**src/rtl/hdlc_tx_framer_if.sv**
```systemverilog
// Byte-side handshake and serial line of the HDLC transmit framer.
// The master drives bytes and abort requests; the slave (framer) drives the line and status pulses.
interface hdlc_tx_framer_if;
  logic [7:0] Tx_Data;
  logic       Tx_DataValid;
  logic       Tx_LastByte;
  logic       Tx_AbortFrame;
  logic       Tx;
  logic       Tx_NewByte;
  logic       Tx_ValidFrame;
  logic       Tx_Done;
  logic       Tx_AbortedTrans;

  modport master (
    output Tx_Data, Tx_DataValid, Tx_LastByte, Tx_AbortFrame,
    input  Tx, Tx_NewByte, Tx_ValidFrame, Tx_Done, Tx_AbortedTrans
  );

  modport slave (
    input  Tx_Data, Tx_DataValid, Tx_LastByte, Tx_AbortFrame,
    output Tx, Tx_NewByte, Tx_ValidFrame, Tx_Done, Tx_AbortedTrans
  );
endinterface

```
**src/rtl/hdlc_tx_framer.sv**
```systemverilog
// HDLC transmit framer: start flag, LSB-first data with zero insertion, end flag or abort pattern.
// The registered state always describes the bit currently on Tx.
//
// state        | meaning
// S_IDLE       | line idles at 1, waiting for Tx_DataValid
// S_START_FLAG | Tx carries start-flag bit cnt_q (01111110)
// S_DATA       | Tx carries data bit cnt_q of shreg_q, or a stuffed 0 after it
// S_END_FLAG   | Tx carries end-flag bit cnt_q
// S_ABORT      | Tx carries abort-pattern bit cnt_q (01111111)
module hdlc_tx_framer (
  input  logic            Clk,
  input  logic            Rst,
  hdlc_tx_framer_if.slave tx_if
);

  typedef enum logic [2:0] {
    S_IDLE,
    S_START_FLAG,
    S_DATA,
    S_END_FLAG,
    S_ABORT
  } state_t;

  state_t     state_q, state_d;
  logic [2:0] cnt_q, cnt_d;
  logic [7:0] shreg_q, shreg_d;
  logic [2:0] ones_q, ones_d;
  logic       stuff_q, stuff_d;
  logic       last_q, last_d;
  logic       tx_q, tx_d;

  logic [2:0] cnt_inc;
  logic       load_byte;
  logic       enter_abort;

  function automatic logic flag_bit(input logic [2:0] idx);
    return (idx != 3'd0) && (idx != 3'd7);
  endfunction

  function automatic logic [2:0] ones_next(input logic [2:0] ones, input logic b);
    return b ? ones + 3'd1 : 3'd0;
  endfunction

  assign cnt_inc = cnt_q + 3'd1;

  always_ff @(posedge Clk or posedge Rst) begin
    if (Rst) begin
      state_q <= S_IDLE;
      cnt_q   <= 3'd0;
      shreg_q <= 8'h00;
      ones_q  <= 3'd0;
      stuff_q <= 1'b0;
      last_q  <= 1'b0;
      tx_q    <= 1'b1;
    end else begin
      state_q <= state_d;
      cnt_q   <= cnt_d;
      shreg_q <= shreg_d;
      ones_q  <= ones_d;
      stuff_q <= stuff_d;
      last_q  <= last_d;
      tx_q    <= tx_d;
    end
  end

  always_comb begin
    state_d     = state_q;
    cnt_d       = cnt_q;
    shreg_d     = shreg_q;
    ones_d      = ones_q;
    stuff_d     = stuff_q;
    last_d      = last_q;
    tx_d        = 1'b1;
    load_byte   = 1'b0;
    enter_abort = 1'b0;

    case (state_q)
      S_IDLE: begin
        ones_d  = 3'd0;
        stuff_d = 1'b0;
        if (tx_if.Tx_DataValid) begin
          state_d = S_START_FLAG;
          cnt_d   = 3'd0;
          tx_d    = 1'b0;
        end
      end

      S_START_FLAG: begin
        if (tx_if.Tx_AbortFrame) begin
          enter_abort = 1'b1;
        end else if (cnt_q != 3'd7) begin
          cnt_d = cnt_inc;
          tx_d  = flag_bit(cnt_inc);
        end else if (tx_if.Tx_DataValid) begin
          load_byte = 1'b1;
        end else begin
          enter_abort = 1'b1;
        end
      end

      S_DATA: begin
        // A pending stuff bit goes out before the next data bit, byte or end flag.
        if (tx_if.Tx_AbortFrame) begin
          enter_abort = 1'b1;
        end else if (!stuff_q && (ones_q == 3'd5)) begin
          stuff_d = 1'b1;
          tx_d    = 1'b0;
          ones_d  = 3'd0;
        end else if (cnt_q != 3'd7) begin
          cnt_d   = cnt_inc;
          stuff_d = 1'b0;
          tx_d    = shreg_q[cnt_inc];
          ones_d  = ones_next(ones_q, shreg_q[cnt_inc]);
        end else if (last_q) begin
          state_d = S_END_FLAG;
          cnt_d   = 3'd0;
          stuff_d = 1'b0;
          ones_d  = 3'd0;
          tx_d    = 1'b0;
        end else if (tx_if.Tx_DataValid) begin
          load_byte = 1'b1;
        end else begin
          enter_abort = 1'b1;
        end
      end

      S_END_FLAG: begin
        if (cnt_q != 3'd7) begin
          cnt_d = cnt_inc;
          tx_d  = flag_bit(cnt_inc);
        end else begin
          state_d = S_IDLE;
          cnt_d   = 3'd0;
        end
      end

      S_ABORT: begin
        if (cnt_q != 3'd7) begin
          cnt_d = cnt_inc;
        end else begin
          state_d = S_IDLE;
          cnt_d   = 3'd0;
        end
      end

      default: begin
        state_d = S_IDLE;
        cnt_d   = 3'd0;
      end
    endcase

    if (enter_abort) begin
      state_d = S_ABORT;
      cnt_d   = 3'd0;
      tx_d    = 1'b0;
      ones_d  = 3'd0;
      stuff_d = 1'b0;
    end

    if (load_byte) begin
      state_d = S_DATA;
      shreg_d = tx_if.Tx_Data;
      last_d  = tx_if.Tx_LastByte;
      cnt_d   = 3'd0;
      stuff_d = 1'b0;
      tx_d    = tx_if.Tx_Data[0];
      ones_d  = ones_next(ones_q, tx_if.Tx_Data[0]);
    end
  end

  assign tx_if.Tx              = tx_q;
  assign tx_if.Tx_NewByte      = load_byte;
  assign tx_if.Tx_ValidFrame   = (state_q == S_START_FLAG) || (state_q == S_DATA) ||
                                 (state_q == S_END_FLAG);
  assign tx_if.Tx_Done         = (state_q == S_END_FLAG) && (cnt_q == 3'd7);
  assign tx_if.Tx_AbortedTrans = (state_q == S_ABORT) && (cnt_q == 3'd0);

endmodule

```
**src/flat_wrapper.sv**
```systemverilog
// flat-port wrapper written by rule: the top's interface ports become plain ports
module hdlc_tx_framer_flat 
  (Clk, Rst, tx_if_Tx_Data, tx_if_Tx_DataValid, tx_if_Tx_LastByte, tx_if_Tx_AbortFrame, tx_if_Tx, tx_if_Tx_NewByte, tx_if_Tx_ValidFrame, tx_if_Tx_Done, tx_if_Tx_AbortedTrans);
  hdlc_tx_framer_if tx_if_i ();
  input  logic Clk;
  input  logic Rst;
  input wire logic [$bits(tx_if_i.Tx_Data)-1:0] tx_if_Tx_Data;
  input wire logic [$bits(tx_if_i.Tx_DataValid)-1:0] tx_if_Tx_DataValid;
  input wire logic [$bits(tx_if_i.Tx_LastByte)-1:0] tx_if_Tx_LastByte;
  input wire logic [$bits(tx_if_i.Tx_AbortFrame)-1:0] tx_if_Tx_AbortFrame;
  output wire logic [$bits(tx_if_i.Tx)-1:0] tx_if_Tx;
  output wire logic [$bits(tx_if_i.Tx_NewByte)-1:0] tx_if_Tx_NewByte;
  output wire logic [$bits(tx_if_i.Tx_ValidFrame)-1:0] tx_if_Tx_ValidFrame;
  output wire logic [$bits(tx_if_i.Tx_Done)-1:0] tx_if_Tx_Done;
  output wire logic [$bits(tx_if_i.Tx_AbortedTrans)-1:0] tx_if_Tx_AbortedTrans;
  assign tx_if_i.Tx_Data = tx_if_Tx_Data;
  assign tx_if_i.Tx_DataValid = tx_if_Tx_DataValid;
  assign tx_if_i.Tx_LastByte = tx_if_Tx_LastByte;
  assign tx_if_i.Tx_AbortFrame = tx_if_Tx_AbortFrame;
  assign tx_if_Tx = tx_if_i.Tx;
  assign tx_if_Tx_NewByte = tx_if_i.Tx_NewByte;
  assign tx_if_Tx_ValidFrame = tx_if_i.Tx_ValidFrame;
  assign tx_if_Tx_Done = tx_if_i.Tx_Done;
  assign tx_if_Tx_AbortedTrans = tx_if_i.Tx_AbortedTrans;
  hdlc_tx_framer u_core (.Clk(Clk), .Rst(Rst), .tx_if(tx_if_i));
endmodule
```
**config.mk**
```make
export PLATFORM = asap7
export DESIGN_NAME = hdlc_tx_framer_flat
export DESIGN_NICKNAME = d
export VERILOG_FILES = /design/src/rtl/hdlc_tx_framer_if.sv /design/src/rtl/hdlc_tx_framer.sv /design/src/flat_wrapper.sv
export SDC_FILE = /design/constraint.sdc
export NUM_CORES = 1
export LEC_CHECK = 0
export ABC_AREA = 1
export ABC_CLOCK_PERIOD_IN_PS = 515
export BUFFER_PORTS_ARGS = -buffer_cell BUFx2_ASAP7_75t_R
export CAP_MARGIN = 10
export CORE_UTILIZATION = 50
export CORNER = BC
export DETAILED_ROUTE_END_ITERATION = 8
export PLACE_DENSITY_LB_ADDON = 0.3
export SLEW_MARGIN = 20
export SYNTH_ARGS = -nofsm -noshare
export SYNTH_HDL_FRONTEND = slang
export SYNTH_SLANG_ARGS = --single-unit
```
**constraint.sdc**
```tcl
# times in ps, capacitances in fF
create_clock -name Clk -period 515 [get_ports Clk]
set_input_delay 51.5 -clock Clk [delete_from_list [all_inputs] [get_ports Clk]]
set_output_delay 51.5 -clock Clk [all_outputs]
set_load 5 [all_outputs]
```
==> reports/metrics.csv, run 1 <==
stage,metric,value,unit
placement,GP Congestion,0.501,
cells_and_area,"most common cell after layout, fill and taps aside",INVx1,
detailed_routing,DRT Pass-1 Iters,2,
power_and_ir_drop,Clock Power Share,17.0,%
die,I/O pins,18,
critical_path,R2R depth,8,
sta,Worst Skew,2.92,ps
run_status,status,"complete, no violations",
run,Max Cap Viol,0,
power_and_ir_drop,Comb pwr share,51.7,%
sta,Hold Slack,26.0,ps
critical_path,crit path max fanout,13,
placement,Port Buf Inserts,17,
power_and_ir_drop,Flop pwr share,31.3,%
critical_path,CP arrival,264,ps
cells_and_area,multi-input logic area,11.6,um^2
synthesis,Seq cells post-synth,20,
synthesis,Cell variety after synth,28,
synthesis,largest family of logic cells by synthesized area,simple AND/OR/NAND/NOR gates,
clock_tree,clock transition at the registers of the reported paths,26,ps
synthesis,Adder-Cell Fraction of Synth Area,0,%
die,DIE AREA,72.4,um^2
detailed_routing,Vias/cell,5.79,
detailed_routing,M3 Wirelength,171,um
global_routing,"Remaining Overflow, GRT",0,
clock_tree,"Clk Latency, worst-skew pair",35,ps
critical_path,Startpoint Class,register,
critical_path,reg-to-reg endpoint,u_core.state_q[0],
synthesis,Post-Syn Instances,166,
global_routing,vias in the first global route,1428,
synthesis,share of the yosys chip area belonging to registers,35.8,%
hold_path,Hold Crit Start,tx_if_Tx_Data[6],
sta,max-slew violations,0,
global_routing,global-route wire length before repair,613,um
detailed_routing,DR WL M4,21,um
cells_and_area,Final Net Count,216,
clock_tree,clock sinks,20,
clock_tree,clk root buf,BUFx2,
synthesis,simple-gate area share of the yosys netlist,32.1,%
critical_path,worst reg-to-reg setup slack,242,ps
hold_path,Worst Hold Class,in2reg,
power_and_ir_drop,Pint,0.105,mW
detailed_routing,wire length per cell,1.44,um
cells_and_area,Reg area,7.58,um^2
die,initial core utilization,52.7,%
sta,Setup WS post-layout,200,ps
cells_and_area,ANT cells,0,
sta,Final Cycle Share,61.2,%
synthesis,Synth Area per Inst,0.128,um^2
clock_tree,"Setup Fix Bufs, Post-CTS",0,
sta,setup TNS,0,ps
sta,# setup viols final,0,
die,die width,8.51,um
critical_path,kind of end point of the critical path,output port,
synthesis,"Warnings, synthesis",1,
global_routing,largest net degree at the start of global routing,21,
die,Die Ht,8.51,um
clock_tree,Max clock buf depth,2,
cells_and_area,share of layout cells above drive strength 1,24.8,%
clock_tree,cts hold-fix bufs,0,
synthesis,synthesized area,21.2,um^2
die,core footprint,40.2,um^2
critical_path,Setup Crit Path Kind,reg2out,
sta,Max-slew headroom,61.0,%
power_and_ir_drop,Max VDD drop,2.38,mV
detailed_routing,Post-route DRC,0,
clock_tree,total CTS buffers,3,
sta,hold violation count in the final report,0,
detailed_routing,vias after detailed routing,1437,
clock_tree,CTS resizes,0,
cells_and_area,"commonest non-fill, non-tap cells in the layout","INVx1, NAND2x1, BUFx2, DFFASRHQNx1, TIEHIx1",
cells_and_area,area growth from synthesis to layout,15.8,%
hold_path,WHS Endpoint,u_core.shreg_q[6],
placement,Setup WS pre-CTS,241,ps
detailed_routing,final WL,356,um
global_routing,Total Routing Usage GR,6.87,%
synthesis,post-synthesis xor/xnor area fraction,3.03,%
sta,min Tclk post-route,315,ps
sta,RSZ-0062 raised after global routing,no,
die,row count,23,
power_and_ir_drop,Net Switching,0.101,mW
critical_path,worst r2r src,u_core.cnt_q[1],
detailed_routing,top sig layer,M5,
critical_path,CP required,464,ps
cells_and_area,FILL cells,225,
power_and_ir_drop,Static Leak,12.7,nW
power_and_ir_drop,total power,0.206,mW
hold_path,hold depth,2,
clock_tree,CTS H-tree lvls,1,
detailed_routing,Final ANT Viol Nets,0,
placement,HPWL after DPL,293,um
clock_tree,CTS tree,built,
detailed_routing,M2 Wirelength,142,um
power_and_ir_drop,Switching Share,48.9,%
sta,worst slew pin tran,125,ps
detailed_routing,Iter 0 DRT Violations,11,
power_and_ir_drop,pwr dens,8410,mW/mm^2
sta,max frequency,3170,MHz
synthesis,compound-cell area share of the yosys netlist,19.6,%
==> cell usage after synthesis, drive strengths merged <==
cell | n | share of area (%)
INV | 33 | 7.2
NAND2 | 24 | 11
DFFASRHQN | 20 | 36
AO21 | 14 | 5.9
NOR2 | 13 | 5.6
AND2 | 12 | 5.2
OAI21 | 12 | 6.6
NAND3 | 8 | 6.1
AND3 | 6 | 2.5
AOI21 | 6 | 3.3
BUF | 4 | 2.1
OAI22 | 3 | 2.1
XOR2 | 3 | 2.3
AND4 | 2 | 0.96
AO221 | 1 | 0.69
NOR3 | 1 | 0.76
OA211 | 1 | 0.55
OA21 | 1 | 0.48
TIEHI | 1 | 0.21
XNOR2 | 1 | 0.76
==> flip-flops by register name (all words and copies together), names as in the netlist <==
name             count
u_core.cnt_q         3
u_core.last_q        1
u_core.shreg_q       8
u_core.state_q       3
u_core.ones_q        3
u_core.tx_if.Tx      1
u_core.stuff_q       1
==> power groups by stage <==
stage / clock, mW / sequential (mW) / combinational [mW]
finish: 0.0351 / 0.0646 / 0.107
global route: 0.0370 / 0.0653 / 0.111
global placement: 0 / 0.0654 / 0.107
floorplan: 0 / 0.0558 / 0.109
CTS: 0.0357 / 0.0647 / 0.107
detailed placement: 0 / 0.0661 / 0.107
==> kinds of logic after synthesis <==
| group | Yosys count |
|---|---|
| XOR/XNOR | 4 |
| other | 1 |
| AO/OA/AOI/OAI | 38 |
| buffers and inverters | 37 |
| flip-flops | 20 |
| AND/OR/NAND/NOR | 66 |
==> final cells by class <==
cell class                 count  share of cell area [%]
tie                           20                    3.56
inverter                      33                    6.18
tap                           46                    5.46
sequential                    20                    30.9
clock buffer                   4                    1.60
timing repair buffer          17                    5.05
multi-input combinational    108                    47.3
==> routing by layer <==
layer	GRT usage, %	vias up
M4	1.49	16
M6	0	0
M1	-	574
M7	0	-
M5	3.06	0
M3	13.8	56
M2	15.3	791
==> worst max-delay path, stage by stage, from the launching register on <==
cell         delay (ps)
DFFASRHQNx1          77
NOR2x2               29
AND4x1               30
OAI21x1              34
INVx3                29
BUFx2                26
==> worst max path at each step <==
stage / startpoint / endpoint / slack, ps / cells after the start
final: u_core.cnt_q[1] / tx_if_Tx_NewByte / 200 / 5
after global routing: u_core.cnt_q[1] / tx_if_Tx_NewByte / 189 / 5
after CTS: u_core.cnt_q[1] / tx_if_Tx_NewByte / 200 / 5
after detailed placement: u_core.cnt_q[1] / tx_if_Tx_NewByte / 241 / 5
after global placement: u_core.cnt_q[1] / tx_if_Tx_NewByte / 247 / 5
after floorplan: u_core.ones_q[0] / tx_if_Tx_NewByte / 300 / 7
==> through the flow <==
step	cell area, um^2	util, %	instances
after floorplan	22.0	-	185
after global placement	24.2	60.0	244
after detailed placement	24.2	60.0	244
after CTS	24.6	61.0	248
after global routing	24.6	61.0	248
final	24.6	61.0	248
(Power assumes the default switching activity.)
==> inputs of run 2 (changes only) <==
--- a/config.mk
+++ b/config.mk
@@ -6,7 +6,7 @@
 export NUM_CORES = 1
 export LEC_CHECK = 0
 export ABC_AREA = 1
-export ABC_CLOCK_PERIOD_IN_PS = 515
+export ABC_CLOCK_PERIOD_IN_PS = 320
 export BUFFER_PORTS_ARGS = -buffer_cell BUFx2_ASAP7_75t_R
 export CAP_MARGIN = 10
 export CORE_UTILIZATION = 50
==> constraint.sdc (replaced) <==
# times in ps, capacitances in fF
create_clock -name Clk -period 320 [get_ports Clk]
set_input_delay 32 -clock Clk [delete_from_list [all_inputs] [get_ports Clk]]
set_output_delay 32 -clock Clk [all_outputs]
set_load 5 [all_outputs]
==> reports/metrics.csv, run 2 (synthesis gave the netlist of run 1 again) <==
stage,metric,value,unit,change
clock_tree,clock sinks,20,,unchanged
critical_path,reg-to-reg endpoint,u_core.state_q[1],,
sta,Worst Skew,3.37,ps,+0.448 ps
die,Die Ht,8.51,um,unchanged
sta,Final Cycle Share,91.0,%,
detailed_routing,DRT Pass-1 Iters,3,,+1
detailed_routing,Final ANT Viol Nets,0,,unchanged
critical_path,Startpoint Class,register,,
power_and_ir_drop,Pint,0.160,mW,+52%
cells_and_area,max reg flops,8,,unchanged
detailed_routing,Post-route DRC,0,,unchanged
critical_path,worst reg-to-reg setup slack,55,ps,-188 ps
sta,hold violation count in the final report,0,,unchanged
hold_path,Hold Crit Start,tx_if_Tx_LastByte,,
global_routing,"Remaining Overflow, GRT",0,,unchanged
cells_and_area,Final Cell Area,24.5,um^2,about the same
run,Max Cap Viol,0,,unchanged
clock_tree,CTS tree,built,,
run_status,status,"complete, no violations",,
detailed_routing,wire length per cell,1.41,um,-1.5%
global_routing,vias in the first global route,1375,,-3.7%
detailed_routing,vias after detailed routing,1461,,+1.7%
hold_path,Worst Hold Class,in2reg,,
power_and_ir_drop,Max VDD drop,3.62,mV,+52%
sta,worst slew pin tran,125,ps,+0.544 ps
die,initial core utilization,52.7,%,unchanged
hold_path,WHS Endpoint,u_core.last_q,,
clock_tree,"Setup Fix Bufs, Post-CTS",0,,unchanged
critical_path,crit path max fanout,13,,unchanged
die,core footprint,40.2,um^2,unchanged
sta,max-slew violations,0,,unchanged
cells_and_area,ANT cells,0,,unchanged
detailed_routing,Iter 0 DRT Violations,35,,+24
power_and_ir_drop,Flop pwr share,29.7,%,-1.6 points
cells_and_area,area growth from synthesis to layout,15.8,%,about the same
critical_path,CP arrival,259,ps,-5 ps
detailed_routing,Vias/cell,5.87,,+1.3%
die,DIE AREA,72.4,um^2,unchanged
clock_tree,CTS resizes,0,,unchanged
sta,RSZ-0062 raised after global routing,no,,
power_and_ir_drop,total power,0.325,mW,+57%
sta,# setup viols final,0,,unchanged
critical_path,R2R depth,8,,unchanged
placement,Placed Instance Area,24.2,um^2,+0.36%
power_and_ir_drop,Switching Share,50.7,%,+1.8 points
die,I/O pins,18,,unchanged
clock_tree,clk root buf,BUFx2,,
placement,HPWL after DPL,289,um,-1.5%
clock_tree,cts hold-fix bufs,0,,unchanged
cells_and_area,"commonest non-fill, non-tap cells in the layout","INVx1, NAND2x1, BUFx2, DFFASRHQNx1, TIEHIx1",,
cells_and_area,Final Net Count,217,,+0.46%
global_routing,Total Routing Usage GR,6.57,%,-0.30 points
cells_and_area,share of layout cells above drive strength 1,25.1,%,+0.37 points
clock_tree,Max clock buf depth,2,,unchanged
sta,min Tclk post-route,291,ps,
sta,Max-slew headroom,60.8,%,-0.17 points
placement,Port Buf Inserts,17,,unchanged
power_and_ir_drop,Net Switching,0.165,mW,+63%
power_and_ir_drop,Clock Power Share,14.1,%,-2.9 points
power_and_ir_drop,pwr dens,13200,mW/mm^2,+58%
cells_and_area,largest reg by FF count,u_core.shreg_q,,
critical_path,CP required,288,ps,-176 ps
placement,GP Congestion,0.502,,+0.16%
global_routing,largest net degree at the start of global routing,21,,unchanged
power_and_ir_drop,Static Leak,12.8,nW,+0.21%
critical_path,kind of end point of the critical path,output port,,
clock_tree,clock transition at the registers of the reported paths,28,ps,about the same
clock_tree,CTS H-tree lvls,1,,unchanged
cells_and_area,"most common cell after layout, fill and taps aside",INVx1,,
cells_and_area,FILL cells,219,,-2.7%
hold_path,hold depth,2,,unchanged
detailed_routing,final WL,352,um,-1.1%
critical_path,Setup Crit Path Kind,reg2out,,
clock_tree,total CTS buffers,3,,unchanged
power_and_ir_drop,Comb pwr share,56.2,%,+4.5 points
die,row count,23,,unchanged
critical_path,worst r2r src,u_core.cnt_q[0],,
global_routing,global-route wire length before repair,591,um,-3.6%
clock_tree,"Clk Latency, worst-skew pair",36,ps,about the same
sta,setup TNS,0,ps,unchanged
sta,max frequency,3430,MHz,
die,die width,8.51,um,unchanged
[run 2: cell count changes in the layout (fill, tap and decap cells not counted)]
cell   previous run  this run
BUFx3             0         1
BUFx8             1         0
INVx3             1         2
[run 2: how the worst max path moves through the flow]
stage | startpoint | end | slack, ps | cells past startpoint
global route | u_core.cnt_q[0] | tx_if_Tx_NewByte | 18 | 5
finish | u_core.cnt_q[0] | tx_if_Tx_NewByte | 29 | 5
CTS | u_core.cnt_q[0] | tx_if_Tx_NewByte | 28 | 5
global placement | u_core.cnt_q[0] | u_core.state_q[1] | 65 | 8
detailed placement | u_core.cnt_q[0] | u_core.state_q[1] | 60 | 8
floorplan | u_core.ones_q[0] | u_core.state_q[0] | 114 | 9
[run 2: cell type report]
| class | instances | area [um^2] | share of cell area (%) |
|---|---|---|---|
| multi-input cells | 108 | 11.6 | 47.3 |
| flip-flops and latches | 20 | 7.58 | 30.9 |
| inverters | 33 | 1.52 | 6.18 |
| well taps | 46 | 1.34 | 5.47 |
| repair buffers | 18 | 1.33 | 5.41 |
| tie cells | 20 | 0.875 | 3.57 |
| clock buffers | 3 | 0.219 | 0.891 |
| clock inverters | 1 | 0.0729 | 0.297 |
[run 2: power groups by stage]
stage,combinational [mW],sequential (mW),clock [mW]
finish,0.183,0.0965,0.0459
CTS,0.183,0.0966,0.0478
detailed placement,0.183,0.0988,0
global placement,0.182,0.0986,0
global route,0.191,0.0978,0.0490
floorplan,0.175,0.0898,0
[run 2: critical path, cell delays in order (launching register included)]
cell and delay [ps]:
DFFASRHQNx1 76, NOR2x2 26, AND4x1 29, OAI21x1 34, INVx3 30, BUFx2 26
[run 2: layer usage]
metal / vias to the layer above / global-route usage [%] / wire length (um)
M1: 576 / - / -
M6: 0 / 0 / 0
M2: 813 / 15.0 / 143
M4: 15 / 1.67 / 21
M5: 0 / 2.31 / 15
M3: 57 / 13.1 / 172
M7: - / 0 / 0
[run 2: metrics by stage]
stage	util (%)	std cells	hold slack [ps]	setup slack, ps
6_report	61.0	249	5.67	28.8
5_1_grt	61.0	249	3.93	18.3
4_1_cts	61.0	249	5.46	27.8
3_5_place_dp	60.3	245	39.7	59.6
3_3_place_gp	60.3	245	39.9	64.5
2_1_floorplan	-	185	34.6	114
==> inputs of run 3 (changes only) <==
--- a/config.mk
+++ b/config.mk
@@ -7,11 +7,12 @@
 export LEC_CHECK = 0
 export ABC_AREA = 1
 export ABC_CLOCK_PERIOD_IN_PS = 320
-export BUFFER_PORTS_ARGS = -buffer_cell BUFx2_ASAP7_75t_R
 export CAP_MARGIN = 10
 export CORE_UTILIZATION = 50
 export CORNER = BC
 export DETAILED_ROUTE_END_ITERATION = 8
+export DONT_BUFFER_PORTS = 1
+export MAX_ROUTING_LAYER = M5
 export PLACE_DENSITY_LB_ADDON = 0.3
 export SLEW_MARGIN = 20
 export SYNTH_ARGS = -nofsm -noshare
==> reports/metrics.csv, run 3 (synthesis gave the netlist of run 1 again) <==
stage,metric,value,unit,change
run_status,status,"complete, no violations",,
die,initial core utilization,52.7,%,unchanged
die,core footprint,40.2,um^2,unchanged
cells_and_area,share of layout cells above drive strength 1,22.1,%,-3.1 points
die,Die Ht,8.51,um,unchanged
sta,hold violation count in the final report,0,,unchanged
sta,worst slew pin tran,128,ps,+3.09 ps
clock_tree,clock sinks,20,,unchanged
critical_path,Startpoint Class,register,,
cells_and_area,FILL cells,223,,+1.8%
detailed_routing,Iter 0 DRT Violations,13,,-63%
power_and_ir_drop,Max VDD drop,3.81,mV,+5.3%
global_routing,global-route wire length before repair,607,um,+2.7%
clock_tree,clk root buf,BUFx2,,
placement,GP Congestion,0.573,,+14%
sta,# setup viols final,0,,unchanged
clock_tree,CTS tree,built,,
hold_path,Worst Hold Class,in2reg,,
cells_and_area,area growth from synthesis to layout,13.0,%,
cells_and_area,multi-input logic area,11.6,um^2,unchanged
cells_and_area,final cell count without fillers,241,,-3.2%
clock_tree,"Setup Fix Bufs, Post-CTS",0,,unchanged
detailed_routing,Final ANT Viol Nets,0,,unchanged
placement,cell count after placement,228,,-6.9%
critical_path,CP peak stage delay,77,ps,about the same
placement,Port Buf Inserts,0,,-17
cells_and_area,"most common cell after layout, fill and taps aside",INVx1,,
cells_and_area,"commonest non-fill, non-tap cells in the layout","INVx1, NAND2x1, DFFASRHQNx1, TIEHIx1",,
critical_path,CP required,344,ps,+56 ps
placement,HPWL after DPL,297,um,+3.0%
clock_tree,Max clock buf depth,2,,unchanged
sta,Final Cycle Share,76.1,%,-15 points
detailed_routing,vias after detailed routing,1406,,-3.8%
detailed_routing,Vias/cell,5.83,,-0.57%
sta,Worst Skew,3.08,ps,-0.290 ps
power_and_ir_drop,Static Leak,12.4,nW,-3.0%
critical_path,Critical path buffers and inverters,1,,-1
die,die width,8.51,um,unchanged
power_and_ir_drop,pwr dens,13100,mW/mm^2,-0.92%
clock_tree,CTS resizes,0,,unchanged
cells_and_area,Reg area,7.58,um^2,unchanged
global_routing,Total Routing Usage GR,8.97,%,+2.4 points
detailed_routing,DR WL M4,29,um,+38%
sta,Hold Slack,5.98,ps,+0.311 ps
detailed_routing,wire length per cell,1.53,um,+8.3%
clock_tree,CTS H-tree lvls,1,,unchanged
cells_and_area,"Core Util, Final",59.5,%,-1.4 points
cells_and_area,Final Net Count,209,,-3.7%
cells_and_area,max reg flops,8,,unchanged
die,I/O pins,18,,unchanged
sta,Max-slew headroom,59.9,%,-0.96 points
detailed_routing,DRT Pass-1 Iters,2,,-1
sta,max frequency,4110,MHz,+20%
critical_path,crit path max-delay cell type,DFFASRHQNx1,,
critical_path,CP arrival,267,ps,+8 ps
clock_tree,clock transition at the registers of the reported paths,27,ps,about the same
critical_path,Setup Crit Path Kind,reg2reg,,
critical_path,crit path cell chain,"NOR2x2, NAND2x2, INVx2, NAND2x1, AOI21x1, OAI21x1, NAND2x2, NOR2x1, AND2x2, AO21x2",,
critical_path,CP dominant cell by count,NAND2x2,,
sta,RSZ-0062 raised after global routing,no,,
clock_tree,cts hold-fix bufs,9,,+9
critical_path,kind of end point of the critical path,register,,
sta,max-slew violations,0,,unchanged
cells_and_area,ANT cells,0,,unchanged
clock_tree,total CTS buffers,3,,unchanged
power_and_ir_drop,total power,0.314,mW,-3.3%
cells_and_area,largest reg by FF count,u_core.shreg_q,,
die,DIE AREA,72.4,um^2,unchanged
detailed_routing,Post-route DRC,0,,unchanged
global_routing,vias in the first global route,1366,,-0.65%
sta,min Tclk post-route,243,ps,-47.8 ps
critical_path,"delay-heaviest family, CP",simple AND/OR/NAND/NOR gates,,
detailed_routing,final WL,369,um,+4.8%
sta,setup TNS,0,ps,unchanged
die,row count,23,,unchanged
detailed_routing,M2 Wirelength,140,um,-2.1%
detailed_routing,M3 Wirelength,181,um,+5.2%
global_routing,"Remaining Overflow, GRT",0,,unchanged
global_routing,largest net degree at the start of global routing,21,,unchanged
run,Max Cap Viol,0,,unchanged
critical_path,crit path max fanout,9,,-4
clock_tree,"Clk Latency, worst-skew pair",36,ps,about the same
-- run 3: cell count changes in the layout (fill, tap and decap cells not counted), sizes merged --
cell and change:
BUF -8
-- run 3: power breakdown --
group	internal (mW)	leakage, nW	switching, mW
Clock	0.0146	0.179	0.0324
Combinational	0.0579	10.1	0.105
Sequential	0.0790	2.08	0.0250
-- run 3: path summary, 6_finish.rpt --
path | from | end | slack [ps] | depth (start not counted)
max | u_core.cnt_q[0] | u_core.ones_q[0] | 77 | 10
min | tx_if_Tx_Data[4] | u_core.shreg_q[4] | 6 | 2
max reg2reg | u_core.cnt_q[0] | u_core.ones_q[0] | 77 | 10
min reg2reg | u_core.stuff_q | u_core.stuff_q | 39 | 1
max in group asynchronous | Rst | u_core.tx_if.Tx | 260 | 1
min in group asynchronous | Rst | u_core.shreg_q[5] | 10 | 1
-- run 3: cell type report --
type,count,area share [%]
clock buffers,3,0.913
clock inverters,1,0.304
inverters,33,6.33
multi-input cells,108,48.4
flip-flops and latches,20,31.6
well taps,46,5.60
tie cells,20,3.65
repair buffers,10,3.10
-- run 3: layer usage --
layer / part of all wire (%) / global-route usage, % / vias up
M6: 0 / - / 0
M1: - / - / 560
M2: 38 / 14.6 / 748
M4: 7.9 / 2.08 / 18
M5: 5.1 / 3.00 / 0
M3: 49 / 13.9 / 80
M7: 0 / - / -
-- run 3: stage by stage --
step / worst slack, ps / instance area [um^2]
global route: 67.1 / 24.0
finish: 76.6 / 24.0
global placement: 85.0 / 23.0
floorplan: 114 / 22.0
CTS: 76.0 / 24.0
detailed placement: 81.2 / 23.0
